<file path="config.mk">
export PLATFORM = asap7
export DESIGN_NAME = adc_bus_responder
export DESIGN_NICKNAME = d
export VERILOG_FILES = /design/src/rtl/adc_bus_pkg.sv /design/src/rtl/adc_bus_responder_bus_sync.sv /design/src/rtl/adc_bus_responder.sv
export SDC_FILE = /design/constraint.sdc
export NUM_CORES = 1
export LEC_CHECK = 0
export BUFFER_PORTS_ARGS = -buffer_cell BUFx2_ASAP7_75t_R
export CAP_MARGIN = 10
export CORE_ASPECT_RATIO = 1.4
export CORE_MARGIN = 1
export CORE_UTILIZATION = 50
export CORNER = BC
export DETAILED_ROUTE_END_ITERATION = 12
export PLACE_DENSITY = 0.72
export SYNTH_ARGS = -nofsm -noshare
export SYNTH_HDL_FRONTEND = slang
export SYNTH_SLANG_ARGS = --single-unit
</file>
<file path="constraint.sdc">
# times in ps, capacitances in fF
create_clock -name clk -period 280 [get_ports clk]
set_input_delay 56 -clock clk [delete_from_list [all_inputs] [get_ports clk]]
set_output_delay 56 -clock clk [all_outputs]
set_load 3 [all_outputs]
</file>
<file path="src/rtl/adc_bus_pkg.sv">
// adc_bus_pkg: shared types and defaults for the ADC bus responder
// Contents: responder state enum, default data width, default conversion
// length and the width of the completed-read counter.
package adc_bus_pkg;
  typedef enum logic [1:0] {IDLE, CONVERT, READY, DRIVE} state_t;
  localparam int DEF_DATA_W = 8;
  localparam int DEF_CONV_CYCLES = 16;
  localparam int CNT_W = 16;
endpackage

</file>
<file path="src/rtl/adc_bus_responder_bus_sync.sv">
// bus_sync: multi-flop synchronizer for an async active-low strobe
// Ports: clk, rst_n (async, active-low), d (async input), q (synced output).
// Flops reset to 1 so an idle (high) strobe never looks like a falling edge.
module bus_sync #(
  parameter int STAGES = 2
) (
  input  logic clk,
  input  logic rst_n,
  input  logic d,
  output logic q
);
  logic [STAGES-1:0] ff;
  always_ff @(posedge clk or negedge rst_n)
    if (!rst_n) ff <= '1;
    else ff <= {ff[STAGES-2:0], d};
  assign q = ff[STAGES-1];
endmodule

</file>
<file path="src/rtl/adc_bus_responder.sv">
// adc_bus_responder: emulated parallel-bus ADC (start strobe, fixed conversion, interrupt, read)
// Ports: clk, rst_n (async, active-low); bus_cs_n/bus_wr_n/bus_rd_n async strobes;
// bus_data_o/bus_data_oe result and pad enable; bus_int_n conversion done (active-low);
// sample_data source sample; overrun_clr/overrun sticky overrun flag; conv_count completed reads.
// Build option: ADC_RESP_RAMP_EN replaces sample_data with an internal wrapping ramp.
module adc_bus_responder
  import adc_bus_pkg::*;
#(
  parameter int DATA_W = DEF_DATA_W,
  parameter int CONV_CYCLES = DEF_CONV_CYCLES,
  parameter int SYNC_STAGES = 2
) (
  input  logic              clk,
  input  logic              rst_n,
  input  logic              bus_cs_n,
  input  logic              bus_wr_n,
  input  logic              bus_rd_n,
  output logic [DATA_W-1:0] bus_data_o,
  output logic              bus_data_oe,
  output logic              bus_int_n,
  input  logic [DATA_W-1:0] sample_data,
  input  logic              overrun_clr,
  output logic              overrun,
  output logic [CNT_W-1:0]  conv_count
);
  logic cs_sync, wr_sync, rd_sync, wr_d, start, rd_act;
  state_t state_q, state_d;
  logic [CNT_W-1:0] cnt_q, cnt_d, count_d;
  logic [DATA_W-1:0] hold_q, hold_d, data_d, src;
  logic oe_d, int_d, ovr_d;
  bus_sync #(.STAGES(SYNC_STAGES)) u_cs (.clk(clk), .rst_n(rst_n), .d(bus_cs_n), .q(cs_sync));
  bus_sync #(.STAGES(SYNC_STAGES)) u_wr (.clk(clk), .rst_n(rst_n), .d(bus_wr_n), .q(wr_sync));
  bus_sync #(.STAGES(SYNC_STAGES)) u_rd (.clk(clk), .rst_n(rst_n), .d(bus_rd_n), .q(rd_sync));
  assign start = wr_d & ~wr_sync & ~cs_sync;
  assign rd_act = ~rd_sync & ~cs_sync;
`ifdef ADC_RESP_RAMP_EN
  logic [DATA_W-1:0] ramp_q;
  assign src = ramp_q;
  always_ff @(posedge clk or negedge rst_n)
    if (!rst_n) ramp_q <= '0;
    else if (start && state_q != DRIVE) ramp_q <= ramp_q + 1'b1;
`else
  assign src = sample_data;
`endif
  always_ff @(posedge clk or negedge rst_n)
    if (!rst_n) begin
      state_q <= IDLE;
      cnt_q <= '0;
      hold_q <= '0;
      wr_d <= 1'b1;
      bus_data_o <= '0;
      bus_data_oe <= 1'b0;
      bus_int_n <= 1'b1;
      overrun <= 1'b0;
      conv_count <= '0;
    end else begin
      state_q <= state_d;
      cnt_q <= cnt_d;
      hold_q <= hold_d;
      wr_d <= wr_sync;
      bus_data_o <= data_d;
      bus_data_oe <= oe_d;
      bus_int_n <= int_d;
      overrun <= ovr_d;
      conv_count <= count_d;
    end
  // A start outside DRIVE always (re)starts the conversion; a start that
  // interrupts CONVERT or READY flags overrun, which beats a same-cycle clear.
  always_comb begin
    state_d = state_q;
    cnt_d = cnt_q;
    hold_d = hold_q;
    data_d = bus_data_o;
    oe_d = bus_data_oe;
    int_d = bus_int_n;
    count_d = conv_count;
    ovr_d = overrun_clr ? 1'b0 : overrun;
    if (start && state_q != DRIVE) begin
      state_d = CONVERT;
      cnt_d = CNT_W'(CONV_CYCLES - 1);
      hold_d = src;
      int_d = 1'b1;
      ovr_d = (state_q != IDLE) | ovr_d;
    end else begin
      case (state_q)
        CONVERT: begin
          state_d = cnt_q == '0 ? READY : CONVERT;
          int_d = cnt_q != '0;
          cnt_d = cnt_q == '0 ? cnt_q : cnt_q - 1'b1;
        end
        READY: if (rd_act) begin
          state_d = DRIVE;
          data_d = hold_q;
          oe_d = 1'b1;
        end
        DRIVE: if (!rd_act) begin
          state_d = IDLE;
          oe_d = 1'b0;
          int_d = 1'b1;
          count_d = conv_count + 1'b1;
        end
        default: ;
      endcase
    end
  end
endmodule

</file>
==> results.yml, run 1 <==
power_and_ir_drop:
  net-switching-power_uw: 353
  swShare_pct: 37.0
  clkPwrFrac_pct: 22.1
  p_leak_nw: 24.2
  power.density_mw_per_mm2: 19100
  max-vdd-ir-drop_v: 0.00512
  p_seq_share_pct: 40.2
  combinationalPowerShare_pct: 37.8
  internal-power_uw: 600
  p_total_uw: 953
floorplanning:
  rows: 39
  start_util_pct: 51.2
  core_area_um2: 80.2
  die_h_um: 12.7
  die_area_um2: 123
  die_w_um: 9.66
  io_pins: 41
clocking:
  post_cts_resized: 0
  cts_root_buf: "BUFx2"
  cts_setup_buffers: 0
  clock_path_buffers: 2
  hold_buffers: 0
  cts-htree-levels: 3
  clk_latency_ps: 44
  path_clk_slew_ps: 20
  clock_sinks: 60
  cts_tree: "built"
  cts_made_buffers: 9
detailed_routing:
  routed_wl_um: 629
  wl_per_cell_um: 1.43
  drt-pass1-iter-count: 3
  drc_errors: 0
  viasPerCell: 5.71
  drtIter0Drc: 41
  vias: 2507
  antenna_left: 0
run_status:
  status: "finished, final reports clean"
worst_setup_path:
  arrival_ps: 240
  path_cells: "OR3x1, OR5x1, OR3x2, OR3x2, XNOR2x1"
  critPathLaunchType: "flop"
  cp.required_ps: 309
  cp_max_fo: 5
  path_delay_family: "simple AND/OR/NAND/NOR gates"
  end_kind: "flop"
  cpPeakStageDelay_ps: 54
  cpMostUsedCell: "OR3x2"
  cpMaxStageDelayCell: "DFFASRHQNx1"
  cp_num_buf_inv: 0
  critical_path_class: "reg2reg"
worst_hold_path:
  min_path_type: "in2reg"
synth:
  ys_seq_elements: 60
  synthCells: 252
  syn_avg_cell_area_um2: 0.163
  synth_area_um2: 41.1
  netlist-cell-type-count: 30
  ys_warn_count: 1
  yosysSeqAreaShare_pct: 55.4
sta:
  hold_violations: 0
  skew_ps: 3.69
  drv_slew: 0
  clock.fmax_mhz: 4740
  fin_crit_ps: 211
  rsz0062_at_grt: "false"
  max_slew_margin_pct: 61.3
  tns_ps: 0
  setup_viol: 0
  layout_worst_path_cycle_share_pct: 75.3
  hold_ws_ps: 9.59
  worst_slew_pin_slew_ps: 124
final_layout:
  layout_common_cells: "60 x DFFASRHQNx1, 60 x TIEHIx1, 51 x BUFx2, 34 x INVx1, 18 x NAND2x1"
  fill_cells: 450
  seq_area_um2: 22.7
  multiInputGateArea_um2: 16.1
  diodes: 0
  final_nets: 371
  fin_cells: 439
  layout-drive-gt1-share_pct: 33.0
  syn_to_final_growth_pct: 21.5
job:
  cap_viol_max_count: 0
global_routing:
  grt_pass1_wl_um: 1070
  use_m2_pct: 14.9
  grt_max_degree: 34
  use_m4_pct: 2.68
  grt_pass1_vias: 2396
  grt_use_m3_pct: 13.4
  track_usage_pct: 6.92
  grt-ovfl-total: 0
  top_usage_layer: "M2"
place:
  hpwl_um: 463
  routabilityCongestion: 0.550
  portBuffers: 40
  dpl.cell_count: 424
worst paths after layout:
check | startpoint | to | slack [ps] | depth (start not counted)
max | conv_count[4] | conv_count[13] | 69 | 5
min | bus_wr_n | u_wr.ff[0] | 10 | 1
max reg2reg | conv_count[4] | conv_count[13] | 69 | 5
min reg2reg | u_wr.ff[0] | u_wr.ff[1] | 29 | 1
max in group asynchronous | rst_n | cnt_q[2] | 183 | 2
min in group asynchronous | rst_n | conv_count[11] | 27 | 1
power by group through the flow:
stage	clock [mW]	combinational, mW	sequential (mW)
finish	0.210	0.360	0.383
global route	0.224	0.377	0.388
CTS	0.214	0.361	0.383
detailed placement	0	0.359	0.391
global placement	0	0.356	0.390
floorplan	0	0.317	0.383
through the flow:
step | util (%) | cell area, um^2 | setup WS (ps)
6_report | 62.2 | 49.9 | 69.1
5_1_grt | 62.2 | 49.9 | 66.8
4_1_cts | 62.2 | 49.9 | 70.6
3_5_place_dp | 60.5 | 48.5 | 74.6
3_3_place_gp | 60.5 | 48.5 | 75.6
2_1_floorplan | - | 43.7 | 71.7
registers in the layout, indices dropped and copies added (netlist names):
name         count
conv_count      16
bus_data_o       8
u_rd.ff          2
hold_q           8
u_wr.ff          2
bus_int_n        1
cnt_q           16
bus_data_oe      1
overrun          1
state_q          2
u_cs.ff          2
wr_d             1
layout make-up:
type,count,share of cell area (%)
tie,60,5.26
inverter,34,2.98
sequential,60,45.6
multi-input combinational,149,32.3
clock buffer,14,2.66
clock inverter,1,0.146
timing repair buffer,43,6.49
tap,78,4.56
routing by layer:
metal	up-vias	part of all wire, %	wire length (um)
M3	106	51	322
M1	964	-	-
M5	0	4.8	30
M4	38	7.3	46
M7	-	0	0
M6	0	0	0
M2	1399	36	229
logic make-up after synthesis:
| logic type | count (synthesis) | share of synthesized area, % |
|---|---|---|
| AND/OR/NAND/NOR | 77 | 17.4 |
| flip-flops | 60 | 55.4 |
| AO/OA/AOI/OAI | 51 | 13.6 |
| buffers and inverters | 42 | 5.22 |
| XOR/XNOR | 21 | 8.34 |
| other | 1 | 0.106 |
cells in the mapped netlist, drive strengths merged:
cell type  count  area share, %
AND2          14            3.0
AND3           8            1.7
AND4           4           0.99
AND5           3           0.85
AO21          13            2.8
AO211          1           0.57
AOI21          6            1.7
AOI211         1           0.43
BUF            8            1.6
DFFASRHQN     60             55
INV           34            3.6
NAND2         18            3.8
NAND3          1           0.39
NOR2          10            2.1
OA21          16            4.0
OA211          5            1.4
OAI21          7            2.0
OAI22          2           0.71
OR2            4           0.92
OR3           12            2.8
OR4            1           0.25
OR5            2           0.57
TIEHI          1           0.11
XNOR2         18            7.2
XOR2           3            1.2
(Power assumes the default switching activity.)
==> run 2, diff against run 1 <==
- clock period: 280 -> 217 ps (I/O delays scaled with it)
==> results.yml, run 2 (synthesis gave the netlist of run 1 again) <==
run_status:
  status: "finished, final reports clean"
clocking:
  clock_sinks: 60
  cts_tree: "built"
  cts_setup_buffers: 0
  cts-htree-levels: 3
  clock_path_buffers: 2
  post_cts_resized: 0
  cts_root_buf: "BUFx2"
  clk_latency_ps: 45
  path_clk_slew_ps: 21
  cts_made_buffers: 9
global_routing:
  grt_pass1_wl_um: 1060
  grt_max_degree: 26
  track_usage_pct: 6.85
  grt_pass1_vias: 2497
  grt-ovfl-total: 0
detailed_routing:
  viasPerCell: 5.64
  antenna_left: 0
  drt-pass1-iter-count: 2
  drtIter0Drc: 54
  wl_per_cell_um: 1.39
  vias: 2539
  routed_wl_um: 625
  drc_errors: 0
power_and_ir_drop:
  p_seq_share_pct: 38.6
  swShare_pct: 36.9
  p_leak_nw: 25.2
  net-switching-power_uw: 466
  clkPwrFrac_pct: 22.9
  max-vdd-ir-drop_v: 0.00763
  combinationalPowerShare_pct: 38.5
  power.density_mw_per_mm2: 24800
  internal-power_uw: 795
worst_setup_path:
  critPathCapture: "conv_count[13]"
  ff2ff_path_depth: 5
  rr_startpoint: "u_cs.ff[1]"
  critical_path_class: "reg2reg"
  cp.required_ps: 247
  startpoint: "u_cs.ff[1]"
  cp_max_fo: 5
  regToRegEndpoint: "conv_count[13]"
  critPathLaunchType: "flop"
  end_kind: "flop"
  arrival_ps: 240
  ff2ff_setup_slack_ps: 7
sta:
  skew_ps: 3.77
  clock.fmax_mhz: 4760
  max_slew_margin_pct: 73.4
  tns_ps: 0
  layout_worst_path_cycle_share_pct: 96.9
  fin_crit_ps: 210
  setup_viol: 0
  hold_violations: 0
  hold_ws_ps: 8.39
  worst_slew_pin_slew_ps: 85.3
  fin_ws_ps: 6.83
  drv_slew: 0
  rsz0062_at_grt: "false"
final_layout:
  layout_common_cells: "60 x DFFASRHQNx1, 60 x TIEHIx1, 54 x BUFx2, 34 x INVx1, 18 x NAND2x1"
  largestRegisters: "cnt_q x16, conv_count x16"
  fill_cells: 440
  fin_cells: 450
  diodes: 0
  syn_to_final_growth_pct: 23.7
  layout-drive-gt1-share_pct: 34.9
  final_nets: 381
place:
  hpwl_um: 476
  routabilityCongestion: 0.548
  dpl.cell_count: 430
  dpl_worst_slack_ps: 11.0
  portBuffers: 40
floorplanning:
  io_pins: 41
  core_area_um2: 80.2
  die_area_um2: 123
  start_util_pct: 51.2
  die_h_um: 12.7
  rows: 39
  die_w_um: 9.66
worst_hold_path:
  min_path_type: "in2reg"
  hold_path_depth: 2
job:
  cap_viol_max_count: 0
[run 2: worst min path at each step]
stage	start	end	slack, ps
6_report	bus_cs_n	u_cs.ff[0]	8
5_1_grt	sample_data[5]	hold_q[5]	4
4_1_cts	bus_rd_n	u_rd.ff[0]	6
3_5_place_dp	u_wr.ff[0]	u_wr.ff[1]	32
3_3_place_gp	u_wr.ff[0]	u_wr.ff[1]	31
2_1_floorplan	rst_n	bus_int_n	18
[run 2: layout make-up]
type                    instances  area [um^2]  share of cell area [%]
inverters                      34         1.49                    2.93
multi-input cells             149         16.1                    31.8
clock inverters                 3        0.219                   0.431
clock buffers                  13         1.31                    2.58
tie cells                      60         2.62                    5.17
flip-flops and latches         60         22.7                    44.8
well taps                      78         2.27                    4.48
repair buffers                 53         3.99                    7.86
[run 2: through the flow]
stage	power [mW]	utilization, %	instance area, um^2
4_1_cts	1.27	63.4	50.8
5_1_grt	1.31	63.4	50.8
3_5_place_dp	0.979	61.1	49.0
3_3_place_gp	0.974	61.1	49.0
6_report	1.26	63.4	50.8
2_1_floorplan	0.904	-	43.7
[run 2: power by group through the flow]
stage	clock network [mW]	registers [mW]	logic, mW
finish	0.289	0.486	0.485
global route	0.307	0.493	0.508
CTS	0.292	0.487	0.487
detailed placement	0	0.497	0.483
global placement	0	0.495	0.479
floorplan	0	0.494	0.409
[run 2: what timing repair did]
action                                  in CTS  in global routing
endpoints found under the setup margin       0                  0
endpoints found under the hold margin        4                  0
hold buffers                                 4                  0
[run 2: layer usage]
metal	part of all wire (%)	global-route usage, %	vias up	routed length (um)
M1	-	-	987	-
M2	34	13.9	1412	211
M3	53	13.8	102	330
M4	8.0	2.48	38	50
M5	5.3	3.65	0	33
M6	0	0	0	0
M7	0	0	-	0
[run 2: worst max-delay path, cell delays in order (launching register included)]
cell	delay, ps
DFFASRHQNx1	53
AO211x2	25
OR5x1	43
OR3x2	34
OR3x2	29
XNOR2x1	10
